$ cat src/rtl/mc_controller_pkg.sv
// mc_controller_pkg: shared RISC-V opcode, state and ALU-op definitions
// for the multi-cycle controller and its branch-condition helper.
package mc_controller_pkg;

    localparam logic [6:0] OPC_R      = 7'b0110011;
    localparam logic [6:0] OPC_I      = 7'b0010011;
    localparam logic [6:0] OPC_LOAD   = 7'b0000011;
    localparam logic [6:0] OPC_STORE  = 7'b0100011;
    localparam logic [6:0] OPC_BRANCH = 7'b1100011;
    localparam logic [6:0] OPC_LUI    = 7'b0110111;
    localparam logic [6:0] OPC_AUIPC  = 7'b0010111;
    localparam logic [6:0] OPC_JAL    = 7'b1101111;
    localparam logic [6:0] OPC_JALR   = 7'b1100111;

    localparam logic [31:0] INST_NOP = 32'h00000013;

    localparam logic [2:0] F3_BEQ  = 3'b000;
    localparam logic [2:0] F3_BNE  = 3'b001;
    localparam logic [2:0] F3_BLT  = 3'b100;
    localparam logic [2:0] F3_BGE  = 3'b101;
    localparam logic [2:0] F3_BLTU = 3'b110;
    localparam logic [2:0] F3_BGEU = 3'b111;

    typedef enum logic [2:0] {
        ST_FETCH  = 3'd0,
        ST_DECODE = 3'd1,
        ST_EXEC   = 3'd2,
        ST_MEM    = 3'd3,
        ST_WB     = 3'd4,
        ST_TRAP   = 3'd5
    } state_e;

    typedef enum logic [1:0] {
        ALU_LS    = 2'b00,
        ALU_BR    = 2'b01,
        ALU_R     = 2'b10,
        ALU_OTHER = 2'b11
    } alu_op_e;

    typedef enum logic [3:0] {
        IC_R,
        IC_I,
        IC_LOAD,
        IC_STORE,
        IC_BRANCH,
        IC_LUI,
        IC_AUIPC,
        IC_JAL,
        IC_JALR,
        IC_UNKNOWN
    } inst_class_e;

    typedef struct packed {
        logic    jump;
        logic    jalr;
        alu_op_e alu_op;
        logic    alu_src;
        logic    mem_to_reg;
    } dec_t;

    function automatic inst_class_e classify(input logic [6:0] opc);
        inst_class_e c;
        case (opc)
            OPC_R:      c = IC_R;
            OPC_I:      c = IC_I;
            OPC_LOAD:   c = IC_LOAD;
            OPC_STORE:  c = IC_STORE;
            OPC_BRANCH: c = IC_BRANCH;
            OPC_LUI:    c = IC_LUI;
            OPC_AUIPC:  c = IC_AUIPC;
            OPC_JAL:    c = IC_JAL;
            OPC_JALR:   c = IC_JALR;
            default:    c = IC_UNKNOWN;
        endcase
        return c;
    endfunction

    function automatic dec_t decode(input inst_class_e c);
        dec_t d;
        d.jump       = (c == IC_JAL);
        d.jalr       = (c == IC_JALR);
        d.mem_to_reg = (c == IC_LOAD);
        d.alu_src    = c inside {IC_I, IC_LOAD, IC_STORE, IC_LUI,
                                 IC_AUIPC, IC_JAL, IC_JALR};
        case (c)
            IC_R:              d.alu_op = ALU_R;
            IC_BRANCH:         d.alu_op = ALU_BR;
            IC_LOAD, IC_STORE: d.alu_op = ALU_LS;
            default:           d.alu_op = ALU_OTHER;
        endcase
        return d;
    endfunction

endpackage

$ cat src/rtl/mc_controller_if.sv
// mc_controller_if: instruction/ALU/memory handshake bundle of the controller.
// Macro MC_CONTROLLER_TRAP_EN adds the illegal_inst indication.
interface mc_controller_if;

    logic [31:0] inst;
    logic        inst_valid;
    logic [31:0] alu_result;
    logic        zero;
    logic        mem_ready;

    logic        ir_write;
    logic        pc_write;
    logic        branch_taken;
    logic        jump;
    logic        jalr;
    logic [1:0]  alu_op;
    logic        alu_src;
    logic        mem_to_reg;
    logic        mem_read;
    logic        mem_write;
    logic        io_read;
    logic        io_write;
    logic        reg_write;
    logic [2:0]  state;
`ifdef MC_CONTROLLER_TRAP_EN
    logic        illegal_inst;
`endif

    modport master (
        input  inst, inst_valid, alu_result, zero, mem_ready,
        output ir_write, pc_write, branch_taken, jump, jalr,
        output alu_op, alu_src, mem_to_reg,
        output mem_read, mem_write, io_read, io_write, reg_write,
        output state
`ifdef MC_CONTROLLER_TRAP_EN
        , output illegal_inst
`endif
    );

    modport slave (
        output inst, inst_valid, alu_result, zero, mem_ready,
        input  ir_write, pc_write, branch_taken, jump, jalr,
        input  alu_op, alu_src, mem_to_reg,
        input  mem_read, mem_write, io_read, io_write, reg_write,
        input  state
`ifdef MC_CONTROLLER_TRAP_EN
        , input illegal_inst
`endif
    );

endinterface

$ cat src/rtl/mc_branch_cond.sv
// mc_branch_cond: evaluates the branch outcome from funct3, the ALU zero flag
// and the SLT/SLTU result bit computed by the ALU.
module mc_branch_cond
    import mc_controller_pkg::*;
(
    input  logic [2:0] funct3,
    input  logic       zero,
    input  logic       lt,
    output logic       taken
);

    // Select the comparison that matches the branch flavour
    always_comb begin
        taken = 1'b0;
        case (funct3)
            F3_BEQ:           taken = zero;
            F3_BNE:           taken = !zero;
            F3_BLT, F3_BLTU:  taken = lt;
            F3_BGE, F3_BGEU:  taken = !lt;
            default:          taken = 1'b0;
        endcase
    end

endmodule

$ cat src/rtl/mc_controller.sv
// mc_controller: multi-cycle RISC-V control FSM (FETCH/DECODE/EXEC/MEM/WB/TRAP).
// Define MC_CONTROLLER_TRAP_EN to trap on unknown opcodes instead of NOP-ing them.
module mc_controller
    import mc_controller_pkg::*;
#(
    parameter int                 IO_LSB  = 8,
    parameter logic [31-IO_LSB:0] IO_BASE = 24'hFFFFFC
) (
    input logic             clk,
    input logic             rst,
    mc_controller_if.master bus
);

    state_e      r_state;
    state_e      w_next;
    logic [31:0] r_ir;
    logic [31:0] r_addr_q;
    inst_class_e w_cls;
    dec_t        w_dec;
    logic        w_is_io;
    logic        w_taken;
    logic        w_unused;

    assign w_cls   = classify(r_ir[6:0]);
    assign w_dec   = decode(w_cls);
    assign w_is_io = (r_addr_q[31:IO_LSB] == IO_BASE);

    // Only opcode/funct3 of IR and the page bits of the address matter here
    assign w_unused = ^{r_ir[31:15], r_ir[11:7], r_addr_q[IO_LSB-1:0]};

    mc_branch_cond u_branch_cond (
        .funct3 (r_ir[14:12]),
        .zero   (bus.zero),
        .lt     (bus.alu_result[0]),
        .taken  (w_taken)
    );

    assign bus.jump       = w_dec.jump;
    assign bus.jalr       = w_dec.jalr;
    assign bus.alu_op     = w_dec.alu_op;
    assign bus.alu_src    = w_dec.alu_src;
    assign bus.mem_to_reg = w_dec.mem_to_reg;
    assign bus.state      = r_state;
`ifdef MC_CONTROLLER_TRAP_EN
    assign bus.illegal_inst = (r_state == ST_TRAP);
`endif

    // FSM state register
    always_ff @(posedge clk) begin
        if (rst) begin
            r_state <= ST_FETCH;
        end else begin
            r_state <= w_next;
        end
    end

    // Instruction register, loaded on the FETCH handshake only
    always_ff @(posedge clk) begin
        if (rst) begin
            r_ir <= INST_NOP;
        end else if (r_state == ST_FETCH && bus.inst_valid) begin
            r_ir <= bus.inst;
        end
    end

    // Effective address captured in EXEC for the MEM-stage IO decode
    always_ff @(posedge clk) begin
        if (rst) begin
            r_addr_q <= '0;
        end else if (r_state == ST_EXEC) begin
            r_addr_q <= bus.alu_result;
        end
    end

    // Next-state selection and per-state strobes
    always_comb begin
        w_next           = r_state;
        bus.ir_write     = 1'b0;
        bus.pc_write     = 1'b0;
        bus.branch_taken = 1'b0;
        bus.mem_read     = 1'b0;
        bus.mem_write    = 1'b0;
        bus.io_read      = 1'b0;
        bus.io_write     = 1'b0;
        bus.reg_write    = 1'b0;
        unique case (r_state)
            ST_FETCH: begin
                if (bus.inst_valid) begin
                    bus.ir_write = 1'b1;
                    w_next       = ST_DECODE;
                end
            end
            ST_DECODE: begin
                w_next = ST_EXEC;
            end
            ST_EXEC: begin
                case (w_cls)
                    IC_LOAD, IC_STORE: begin
                        w_next = ST_MEM;
                    end
                    IC_BRANCH: begin
                        bus.pc_write     = 1'b1;
                        bus.branch_taken = w_taken;
                        w_next           = ST_FETCH;
                    end
                    IC_R, IC_I, IC_LUI, IC_AUIPC, IC_JAL, IC_JALR: begin
                        w_next = ST_WB;
                    end
                    default: begin
`ifdef MC_CONTROLLER_TRAP_EN
                        w_next = ST_TRAP;
`else
                        bus.pc_write = 1'b1;
                        w_next       = ST_FETCH;
`endif
                    end
                endcase
            end
            ST_MEM: begin
                if (w_cls == IC_LOAD) begin
                    bus.io_read  = w_is_io;
                    bus.mem_read = !w_is_io;
                    if (bus.mem_ready) begin
                        w_next = ST_WB;
                    end
                end else begin
                    bus.io_write  = w_is_io;
                    bus.mem_write = !w_is_io;
                    if (bus.mem_ready) begin
                        bus.pc_write = 1'b1;
                        w_next       = ST_FETCH;
                    end
                end
            end
            ST_WB: begin
                bus.reg_write = 1'b1;
                bus.pc_write  = 1'b1;
                w_next        = ST_FETCH;
            end
            ST_TRAP: begin
`ifdef MC_CONTROLLER_TRAP_EN
                w_next = ST_TRAP;
`else
                w_next = ST_FETCH;
`endif
            end
            default: begin
                w_next = ST_FETCH;
            end
        endcase
    end

endmodule

$ cat src/flat_wrapper.sv
// flat-port wrapper written by rule: the top's interface ports become plain ports
module mc_controller_flat import mc_controller_pkg::*;
#(
    parameter int                 IO_LSB  = 8,
    parameter logic [31-IO_LSB:0] IO_BASE = 24'hFFFFFC
)
  (clk, rst, bus_inst, bus_inst_valid, bus_alu_result, bus_zero, bus_mem_ready, bus_ir_write, bus_pc_write, bus_branch_taken, bus_jump, bus_jalr, bus_alu_op, bus_alu_src, bus_mem_to_reg, bus_mem_read, bus_mem_write, bus_io_read, bus_io_write, bus_reg_write, bus_state);
  mc_controller_if bus_i ();
  input logic clk;
  input logic rst;
  input wire logic [$bits(bus_i.inst)-1:0] bus_inst;
  input wire logic [$bits(bus_i.inst_valid)-1:0] bus_inst_valid;
  input wire logic [$bits(bus_i.alu_result)-1:0] bus_alu_result;
  input wire logic [$bits(bus_i.zero)-1:0] bus_zero;
  input wire logic [$bits(bus_i.mem_ready)-1:0] bus_mem_ready;
  output wire logic [$bits(bus_i.ir_write)-1:0] bus_ir_write;
  output wire logic [$bits(bus_i.pc_write)-1:0] bus_pc_write;
  output wire logic [$bits(bus_i.branch_taken)-1:0] bus_branch_taken;
  output wire logic [$bits(bus_i.jump)-1:0] bus_jump;
  output wire logic [$bits(bus_i.jalr)-1:0] bus_jalr;
  output wire logic [$bits(bus_i.alu_op)-1:0] bus_alu_op;
  output wire logic [$bits(bus_i.alu_src)-1:0] bus_alu_src;
  output wire logic [$bits(bus_i.mem_to_reg)-1:0] bus_mem_to_reg;
  output wire logic [$bits(bus_i.mem_read)-1:0] bus_mem_read;
  output wire logic [$bits(bus_i.mem_write)-1:0] bus_mem_write;
  output wire logic [$bits(bus_i.io_read)-1:0] bus_io_read;
  output wire logic [$bits(bus_i.io_write)-1:0] bus_io_write;
  output wire logic [$bits(bus_i.reg_write)-1:0] bus_reg_write;
  output wire logic [$bits(bus_i.state)-1:0] bus_state;
  assign bus_i.inst = bus_inst;
  assign bus_i.inst_valid = bus_inst_valid;
  assign bus_i.alu_result = bus_alu_result;
  assign bus_i.zero = bus_zero;
  assign bus_i.mem_ready = bus_mem_ready;
  assign bus_ir_write = bus_i.ir_write;
  assign bus_pc_write = bus_i.pc_write;
  assign bus_branch_taken = bus_i.branch_taken;
  assign bus_jump = bus_i.jump;
  assign bus_jalr = bus_i.jalr;
  assign bus_alu_op = bus_i.alu_op;
  assign bus_alu_src = bus_i.alu_src;
  assign bus_mem_to_reg = bus_i.mem_to_reg;
  assign bus_mem_read = bus_i.mem_read;
  assign bus_mem_write = bus_i.mem_write;
  assign bus_io_read = bus_i.io_read;
  assign bus_io_write = bus_i.io_write;
  assign bus_reg_write = bus_i.reg_write;
  assign bus_state = bus_i.state;
  mc_controller #(.IO_LSB(IO_LSB), .IO_BASE(IO_BASE)) u_core (.clk(clk), .rst(rst), .bus(bus_i));
endmodule
$ cat config.mk
export PLATFORM = ihp-sg13g2
export DESIGN_NAME = mc_controller_flat
export DESIGN_NICKNAME = d
export VERILOG_FILES = /design/src/rtl/mc_controller_pkg.sv /design/src/rtl/mc_controller_if.sv /design/src/rtl/mc_branch_cond.sv /design/src/rtl/mc_controller.sv /design/src/flat_wrapper.sv
export SDC_FILE = /design/constraint.sdc
export NUM_CORES = 1
export LEC_CHECK = 0
export CORE_MARGIN = 20
export CORE_UTILIZATION = 50
export CTS_CLUSTER_DIAMETER = 60
export CTS_CLUSTER_SIZE = 4
export DETAILED_ROUTE_END_ITERATION = 7
export DONT_BUFFER_PORTS = 1
export PLACE_DENSITY = 0.77
export SETUP_SLACK_MARGIN = 0.2
export SKIP_CTS_REPAIR_TIMING = 1
export SKIP_LAST_GASP = 1
export SLEW_MARGIN = 20
export SYNTH_ARGS = -nofsm -noshare
export SYNTH_HDL_FRONTEND = slang
export SYNTH_HIERARCHICAL = 1
export SYNTH_SLANG_ARGS = --single-unit
$ cat constraint.sdc
create_clock -name clk -period 1.3 [get_ports clk]
set_input_delay 0.325 -clock clk [delete_from_list [all_inputs] [get_ports clk]]
set_output_delay 0.325 -clock clk [all_outputs]
set_load 0.005 [all_outputs]
==> results of run 1 <==
-- layer usage --
metal	part of all wire	vias up	routed length, um
Metal3	0.41	28	2830
Metal2	0.57	714	3900
Metal4	0.013	0	88
Metal1	-	894	-
Metal5	0	-	0
-- flip-flops by register name (all words and copies together), names as in the netlist --
| name | count |
|---|---|
| u_core/r_ir | 10 |
| u_core/r_addr_q | 24 |
| u_core/bus.state | 3 |
-- placed cells by master (no fill, tap or decap), drive strengths merged, types with 3 or more instances in the layout --
cell type / count
nor2: 6
a21oi: 35
nand2b: 4
nand4: 7
a22oi: 3
nor2b: 5
buf: 48
nand2: 74
tiehi: 37
nand3: 7
nor3: 5
inv: 14
nor4: 5
dfrbpq: 37
a21o: 4
-- power groups by stage --
stage,clock network [W],logic (W),registers (W)
2_1_floorplan,0,0.000153,0.00164
3_3_place_gp,0,0.000178,0.00165
3_5_place_dp,0,0.000183,0.00165
4_1_cts,0.000586,0.000184,0.00163
5_1_grt,0.000632,0.000265,0.00163
6_report,0.000565,0.000234,0.00163
-- worst reg2reg max path, stage delays in order (launching register included) --
cell      delay, ns
dfrbpq_2       0.23
nor2_2         0.09
buf_1          0.09
buf_1          0.07
buf_1          0.07
buf_1          0.07
buf_1          0.07
buf_1          0.06
buf_1          0.06
a22oi_1        0.07
o21ai_1        0.09
a21oi_1        0.04
-- through the flow --
stage | setup slack (ns) | hold WS, ns
detailed placement | 0.0836 | 0.286
floorplan | 0.188 | 0.275
finish | -0.100 | 0.162
global route | -0.199 | 0.153
CTS | -0.162 | 0.162
global placement | 0.107 | 0.281
-- final cells by class --
cell class / count / area, um^2
Clock buffer: 13 / 160
Clock inverter: 3 / 16.3
Fill cell: 350 / 2370
Inverter: 11 / 61.7
Multi-Input combinational cell: 166 / 1520
Sequential cell: 37 / 1820
Tie cell: 37 / 269
Timing Repair Buffer: 35 / 339
-- worst max-delay path by stage --
| stage | startpoint | end | slack (ns) | depth (start not counted) |
|---|---|---|---|---|
| 2_1_floorplan | u_core/bus.state[1] | bus_branch_taken | 0.19 | 5 |
| 3_3_place_gp | u_core/r_ir[3] | bus_mem_read | 0.11 | 4 |
| 3_5_place_dp | u_core/r_ir[3] | bus_mem_read | 0.08 | 4 |
| 4_1_cts | u_core/r_ir[3] | bus_mem_read | -0.16 | 4 |
| 5_1_grt | u_core/r_ir[2] | bus_mem_read | -0.20 | 5 |
| 6_report | u_core/r_ir[2] | bus_io_read | -0.10 | 5 |
-- kinds of logic (layout without fill, tap and decap cells) --
logic type | Yosys count | after routing | synth area share
and+or+nand+nor | 121 | 121 | 0.292
AOI/OAI and AO/OA | 45 | 45 | 0.125
DFF | 37 | 37 | 0.524
buffers and inverters | 22 | 62 | 0.0562
other | 1 | 37 | 0.00210
==> summary.md, run 1 <==
| Metric | Value |
|---|---|
| Net Sw Frac | 0.177 |
| DRC Markers | 0 |
| Num CTS Buffers | 9 |
| Initial antenna violation count | 0 |
| WHS Path Cells | 1 |
| End of the worst register-to-register path | u_core/bus.state[2] |
| Static leakage | 164 nW |
| Slew HR | 0.916 |
| WS Path Type | reg -> out |
| Most frequent cell after synthesis | nand2_1 |
| Clk pwr share | 0.233 |
| Initial Utilization | 0.527 |
| MaxCap Viol Count | 0 |
| Synth unique cells | 27 |
| Final hold violation count | 0 |
| Final WL | ~6800 um |
| R2R Path Start | u_core/bus.state[1] |
| Core ar. | 0.00655 mm^2 |
| Syn Inst Count | 226 |
| Grt Metal2 use | 0.162 |
| CP bufs+invs | 1 |
| Die area | roughly 0.015 mm^2 |
| ANT nets after route | 0 |
| Int Power | 0.00200 W |
| Worst R2R Path Depth | 11 |
| GRT Util Overall | 0.0618 |
| Port buffer count | 0 |
| Ports | 86 |
| Synth Flop Type | dfrbpq_1 |
| Via density | 5.42 |
| PD cells | about 580 mW/mm^2 |
| Avg Cell Area, Syn | 15.3 um^2 |
| N_diodes | 0 |
| Crit path time final | 1.40 ns |
| Post-synthesis cell area | 0.00346 mm^2 |
| Routability Congestion | 0.523 |
| Largest cells by area after synthesis | dfrbpq_1, nand2_1, a21oi_1, nand4_1, buf_8 |
| Worst Tran Pin Value | 0.210 ns |
| Std-Cell Rows | 21 |
| Non-filler cells in the finished layout | between 300 and 400 |
| Final Skew | 0.00435 ns |
| Register-to-register setup slack | 0.17 ns |
| Metal4 usage | 0 |
| Yosys warns | 5 |
| Min-Delay Endpoint | u_core/r_addr_q[13] |
| Final instance area | 0.00419 mm^2 |
| CTS root buffer | buf_4 |
| NetSw | 0.000429 W |
| Post-synth top cells | nand2_1, dfrbpq_1, a21oi_1 |
| CP max FO | 4 |
| DR WL/cell | 22.6 um |
| Global-route wire length before repair | 10400 um |
| Vias in the first global route | between 1500 and 2000 |
| CP delay by family, top | simple AND/OR/NAND/NOR gates |
| Top Usage Layer GRT | Metal2 |
| Max-fanout violation count | 0 |
| Final worst setup slack | -0.100 ns |
| Post-Place Cells | 269 |
| Post-DP HPWL | around 5200 um |
| Initial drt markers | ~80 |
| Number of synthesized register bits | 37 |
| RSZ-0062 raised after global routing | yes |
| Worst path max stage delay | 0.23 ns |
| Total power | 0.00243 W |
| N_taps | 0 |
| CTS tree | built |
| Largest net degree at the start of global routing | 35 |
| Reg clk slew, reported paths | 0.04 ns |
| H-tree depth | 3 |
| Clock Path Buffers | 2 |
| CTS Sinks | 37 |
| Share of the synthesized area in the top cell type | 0.524 |
| Hold_sp | rst |
| Worst EP arrival | about 1.1 ns |
| Status | complete, but fails checks |
| Die Width | 123 um |
| Post-DP Area | 0.00372 mm^2 |
| Worst setup EP type | output port |
| Final setup viols | 6 |
| Area growth syn-to-layout | 21.1% |
| Post-synth top area cell | dfrbpq_1 |
| TNS Setup | -0.408 ns |
| Critical Path RT | 0.98 ns |
| DR vias | 1636 |
| Share of cells above drive strength 1 | 0.159 |
| Metal3 Usage GRT | 0.0937 |
| # nets final | 366 |
| Final period utilization | 1.08 |
| Fmax achieved | 714 MHz |
| Crit path cell chain | nand3b_1, nor4_2, nand3_1, buf_2, nor2_2 |
| Sequential area share after synthesis | 0.524 |
| Latest clock arrival within the worst-skew pair | between 0.2 and 0.25 ns |
| Util after Layout | 0.639 |
| TritonRoute pass-1 iters | 4 |
| Worst hold path type | in -> reg |
| Combinational fraction of design power | 0.096 |
| CP max-delay cell | nor4_2 |
| Failing checks | setup timing |
| Worst vdd ir | 4.99 mV |
| Slew Viols, Final | 0 |
| Gr ovfl total | 0 |
| Die H | 123 um |
| Setup crit start kind | register |
| Sequential Power Share | 0.671 |
Power figures use the tool's default switching activity.
==> inputs of run 2 (changes only) <==
SETUP_SLACK_MARGIN = 0.15   (was 0.2)
==> run 2 against run 1 <==
Net effect:
- the run still ends with setup timing unresolved
- largest power group unchanged
- sequential power about the same
- sequential cell count is the same
- worst hold slack worse by 0.0077 ns
- die area did not move
- wire length shrank 4.2%
- clock power is essentially flat
- first-iteration DRC count increased by 9.8%
- setup slack better by 0.018 ns
==> summary.md, run 2 (synthesized netlist as in run 1, its figures left out) <==
| Metric | Value |
|---|---|
| Status | complete, but fails checks |
| Failing checks | setup timing |
| Initial antenna violation count | 0 (unchanged) |
| Setup crit start kind | register |
| Max-fanout violation count | 0 (unchanged) |
| WS Path Type | reg -> out |
| Critical Path RT | 0.98 ns (about the same) |
| N_taps | 0 (unchanged) |
| Worst setup EP type | output port |
| # nets final | 359 (-1.9%) |
| DR vias | 1617 (-1.2%) |
| Initial Utilization | 0.527 (unchanged) |
| Initial drt markers | 90 (+9.8%) |
| PD cells | 592 mW/mm^2 (+1.9%) |
| Gr ovfl total | 0 (unchanged) |
| N_diodes | 0 (unchanged) |
| Reg clk slew, reported paths | 0.04 ns (about the same) |
| Max FFs per register | 24 (unchanged) |
| Final period utilization | 1.06 (-0.0137) |
| Share of cells above drive strength 1 | 0.119 (-0.0403) |
| Crit path time final | 1.38 ns (-0.0178 ns) |
| Vias in the first global route | 1619 (-1.0%) |
| Worst vdd ir | 4.79 mV (-3.8%) |
| Latest clock arrival within the worst-skew pair | 0.22 ns (about the same) |
| Core ar. | 0.00655 mm^2 (unchanged) |
| Largest net degree at the start of global routing | 35 (unchanged) |
| Most frequent cells in the layout | nand2_1, tiehi, a21oi_1, dfrbpq_1, buf_1 |
| Final Skew | 0.00539 ns (+0.00104 ns) |
| Worst EP arrival | 1.06 ns (-0.02 ns) |
| Die H | 123 um (unchanged) |
| Non-filler cells in the finished layout | 295 (-2.3%) |
| Hold_ws | 0.154 ns (-0.00772 ns) |
| Final WL | 6530 um (-4.2%) |
| RSZ-0062 raised after global routing | yes |
| Die Width | 123 um (unchanged) |
| Die area | 0.0152 mm^2 (unchanged) |
| Static leakage | 168 nW (+2.6%) |
| Fmax achieved | 723 MHz (+1.3%) |
| MaxCap Viol Count | 0 (unchanged) |
| Clock Path Buffers | 2 (unchanged) |
| Global-route wire length before repair | 10200 um (-1.7%) |
| Via density | 5.48 (+1.2%) |
| Std-Cell Rows | 21 (unchanged) |
| Reg with most FFs | u_core/r_addr_q |
| Final hold violation count | 0 (unchanged) |
| Crit path cell chain | nand3b_1, nor4_2, buf_1, o21ai_1, a21o_1 |
| Post-DP HPWL | 5000 um (-3.8%) |
| Layout filler cell count | 363 (+3.7%) |
| DRC Markers | 0 (unchanged) |
| TNS Setup | -0.213 ns (+0.195 ns) |
| CTS Sinks | 37 (unchanged) |
| CP max-delay cell | dfrbpq_2 |
| Port buffer count | 0 (unchanged) |
| Routability Congestion | 0.522 (-0.27%) |
| Worst path max stage delay | 0.21 ns (-0.02 ns) |
| Slew Viols, Final | 0 (unchanged) |
| Most common cell after layout, fill and taps aside | nand2_1 |
| WHS Path Cells | 1 (unchanged) |
| Worst hold path type | in -> reg |
| ANT nets after route | 0 (unchanged) |
| Worst R2R Path Depth | 6 (-5) |
| H-tree depth | 3 (unchanged) |
| Num CTS Buffers | 9 (unchanged) |
| Worst Tran Pin Value | 0.167 ns (-0.0431 ns) |
| Ports | 86 (unchanged) |
| Post-Place Cells | 268 (-0.37%) |
| Area growth syn-to-layout | 17.4% |
| GRT Util Overall | 0.0605 (-0.00126) |
| DR WL/cell | 22.1 um (-1.9%) |
| Final worst setup slack | -0.0823 ns (+0.0178 ns) |
| Slew HR | 0.933 (+0.0172) |
| TritonRoute pass-1 iters | 4 (unchanged) |
| CP max FO | 4 (unchanged) |
| Final setup viols | 6 (unchanged) |
| CTS root buffer | buf_4 |
| CTS tree | built |
| Place WS | 0.0922 ns (+0.00861 ns) |
## run 2: cell types whose count changed in the layout (fill, tap and decap cells not counted), moves of 2 or more
cell and change:
buf_8 -4, buf_2 -4, nand2_1 +5, a21oi_2 -4
nor3_2 +2, a21oi_1 +4, nor3_1 -2, nand2_2 -5
nor4_1 -2, nor4_2 +2
## run 2: final cells by class
class                      count  area, um^2  area share
clock buffer                  13         160      0.0394
clock inverter                 3        16.3     0.00403
inverter                      11        61.7      0.0152
multi-input combinational    166        1510       0.373
sequential                    37        1820       0.449
tie                           37         269      0.0662
timing repair buffer          28         216      0.0532
## run 2: critical path, delay by kind of cell, from the launching register on
family,cells,cell delay (ns)
buf+inv,1,0.13
compound gates,2,0.20
flops,1,0.21
simple gates,2,0.29
## run 2: path summary, 6_finish.rpt
path	from	slack, ns	to
setup / recovery	u_core/r_ir[0]	-0.08	bus_pc_write
hold / removal	rst	0.15	u_core/r_addr_q[19]
setup reg to reg	u_core/bus.state[1]	0.24	u_core/r_addr_q[20]
hold reg to reg	u_core/r_addr_q[28]	0.30	u_core/r_addr_q[28]
## run 2: power by group
group	switching (W)	internal [W]	total, W
clock network	0.000270	0.000295	0.000565
logic	0.000122	0.0000778	0.000200
registers	0.0000302	0.00161	0.00164
## run 2: metal layers
layer   part of all wire  GRT usage  routed length, um  up-vias
Metal1                 -          -                  -      884
Metal2              0.55      0.159               3580      708
Metal3              0.43     0.0918               2780       25
Metal4             0.025          0                164        0
Metal5                 0          0                  0        -
## run 2: per-stage QoR
step / cell area [um^2] / utilization / power, W
floorplan: 3720 / - / 0.00180
global placement: 3710 / 0.566 / 0.00182
detailed placement: 3710 / 0.566 / 0.00183
CTS: 3890 / 0.593 / 0.00239
global route: 4060 / 0.619 / 0.00249
finish: 4060 / 0.619 / 0.00240
==> inputs of run 3 (changes only) <==
SYNTH_HIERARCHICAL = unset   (was 1)
==> run 3 against run 2 <==
Net effect:
- the flow still finishes with violations (setup timing)
- core utilization grew 0.11 points
- final area grew 0.18%
- wire length is essentially flat
- first-iteration DRC count shrank 27%
- critical path type unchanged
- highest routed layer unchanged
==> summary.md, run 3 <==
| Metric | Value |
|---|---|
| Status | complete, but fails checks |
| Failing checks | setup timing |
| Avg Cell Area, Syn | 15.4 um^2 (+0.65%) |
| Final worst setup slack | -0.157 ns (-0.0745 ns) |
| Die area | 0.0151 mm^2 (-0.46%) |
| Port buffer count | 0 (unchanged) |
| N_diodes | 0 (unchanged) |
| CTS root buffer | buf_4 |
| Critical Path RT | 0.98 ns (about the same) |
| WS Path Type | reg -> out |
| Post-synthesis cell area | 0.00343 mm^2 (-0.68%) |
| Most frequent cell after synthesis | nand2_1 |
| Register Area | 0.00182 mm^2 (about the same) |
| DR vias | 1595 (-1.4%) |
| Final setup viols | 5 (-1) |
| Vias in the first global route | 1500 (-7.4%) |
| TritonRoute pass-1 iters | 4 (unchanged) |
| Die H | 123 um (-0.23%) |
| Fmax achieved | 686 MHz (-5.1%) |
| Via density | 5.44 (-0.69%) |
| Largest cells by area after synthesis | dfrbpq_1, nand2_1, a21oi_1, nand4_1, nor2_1 |
| Share of the synthesized area in the top cell type | 0.528 (+0.00360) |
| Worst path max stage delay | 0.21 ns (about the same) |
| Final Skew | 0.00171 ns (-0.00368 ns) |
| Reg with most FFs | u_core.r_addr_q |
| ANT nets after route | 0 (unchanged) |
| Register-to-register setup slack | 0.15 ns (-0.09 ns) |
| Static leakage | 168 nW (about the same) |
| Num CTS Buffers | 9 (unchanged) |
| MaxCap Viol Count | 0 (unchanged) |
| Number of synthesized register bits | 37 (unchanged) |
| Worst EP arrival | 1.13 ns (+0.07 ns) |
| Multi-input gate area | 0.00149 mm^2 (-1.2%) |
| Initial antenna violation count | 0 (unchanged) |
| Die Width | 123 um (-0.23%) |
| Ports | 86 (unchanged) |
| Global-route wire length before repair | 9780 um (-4.3%) |
| Layout filler cell count | 364 (+0.28%) |
| Final period utilization | 1.12 (+0.0573) |
| Routability Congestion | 0.524 (+0.33%) |
| Worst setup EP type | output port |
| Worst vdd ir | 8.26 mV (+72%) |
| Syn Inst Count | 223 (-1.3%) |
| Setup crit start kind | register |
| CP max-delay cell | or3_2 |
| Post-Place Cells | 263 (-1.9%) |
| Std-Cell Rows | 21 (unchanged) |
| GRT Util Overall | 0.0591 (-0.00140) |
| Total power | 0.00230 W (-4.1%) |
| Worst Tran Pin Value | 0.204 ns (+0.0369 ns) |
| CP max FO | 3 (-1) |
| Non-filler cells in the finished layout | 293 (-0.68%) |
| N_taps | 0 (unchanged) |
| Slew HR | 0.919 (-0.0147) |
| Synth Flop Type | dfrbpq_1 |
| Most common cell after layout, fill and taps aside | nand2_1 |
| Gr ovfl total | 0 (unchanged) |
| H-tree depth | 3 (unchanged) |
| Reg clk slew, reported paths | 0.04 ns (about the same) |
| Final WL | 6530 um (about the same) |
| Max FFs per register | 24 (unchanged) |
| Sequential area share after synthesis | 0.528 (+0.00360) |
| DRC Markers | 0 (unchanged) |
| Clock Path Buffers | 2 (unchanged) |
| Largest net degree at the start of global routing | 38 (+8.6%) |
| CTS Sinks | 37 (unchanged) |
| Initial drt markers | 66 (-27%) |
| Post-DP HPWL | 5010 um (+0.19%) |
| Latest clock arrival within the worst-skew pair | 0.22 ns (about the same) |
| CP bufs+invs | 1 (unchanged) |
| Post-synth top cells | nand2_1, a21oi_1, dfrbpq_1 |
| RSZ-0062 raised after global routing | yes |
| CP delay by family, top | simple AND/OR/NAND/NOR gates |
| Core ar. | 0.00655 mm^2 (unchanged) |
| Synth unique cells | 26 (-3.7%) |
| PD cells | 566 mW/mm^2 (-4.3%) |
| Crit path cell chain | or3_2, nor4_2, nand4_1, buf_2, nor2_2 |
| Crit path time final | 1.46 ns (+0.0745 ns) |
| DR WL/cell | 22.3 um (+0.67%) |
| CTS tree | built |
| Worst hold path type | in -> reg |
| Area growth syn-to-layout | 18.4% |
| Post-synth top area cell | dfrbpq_1 |
| Share of cells above drive strength 1 | 0.116 (-0.00260) |
| Initial Utilization | 0.524 (-0.00360) |
| Slew Viols, Final | 0 (unchanged) |
| Max-fanout violation count | 0 (unchanged) |
| Most frequent cells in the layout | nand2_1, tiehi, a21oi_1, dfrbpq_1, buf_1 |
| # nets final | 361 (+0.56%) |
| Final hold violation count | 0 (unchanged) |
| Yosys warns | 1 (-4) |
-- run 3: kinds of logic after synthesis --
kind of cell | Yosys count | synth area share
AO/OA/AOI/OAI | 46 | 0.128
buffers and inverters | 21 | 0.0460
flip-flops | 37 | 0.528
multiplexers | 3 | 0.0159
other | 1 | 0.00211
AND/OR/NAND/NOR | 115 | 0.280
-- run 3: layout make-up --
type                       instances  share of cell area
clock buffer                       9              0.0321
clock inverter                     3             0.00402
inverter                          10              0.0143
multi-input combinational        164               0.367
sequential                        37               0.448
tie                               37              0.0661
timing repair buffer              33              0.0679
-- run 3: worst paths after layout --
kind	from	endpoint	cells past startpoint
setup / recovery	u_core.r_ir[4]	bus_io_read	5
hold / removal	rst	u_core.r_addr_q[31]	1
setup reg to reg	u_core.r_ir[4]	u_core.bus.state[2]	5
hold reg to reg	u_core.r_addr_q[15]	u_core.r_addr_q[15]	2
-- run 3: routing by layer --
metal,global-route usage,vias to the layer above,wire length [um]
Metal5,0,-,0
Metal1,-,884,-
Metal2,0.163,682,3720
Metal3,0.0835,29,2680
Metal4,0,0,132
-- run 3: power breakdown --
part | switching, W | internal (W)
registers | 0.0000217 | 0.00159
logic | 0.000101 | 0.0000752
clock network | 0.000252 | 0.000260
total | 0.000375 | 0.00193
-- run 3: metrics by stage --
stage	hold WS, ns	area, um^2	setup slack (ns)	TNS (ns)	util
2_1_floorplan	0.278	3690	0.152	0	-
3_3_place_gp	0.280	3710	0.0671	0	0.566
3_5_place_dp	0.285	3710	0.0540	0	0.566
4_1_cts	0.152	3860	-0.192	-0.795	0.588
5_1_grt	0.138	4060	-0.230	-1.31	0.620
6_report	0.151	4060	-0.157	-0.633	0.620
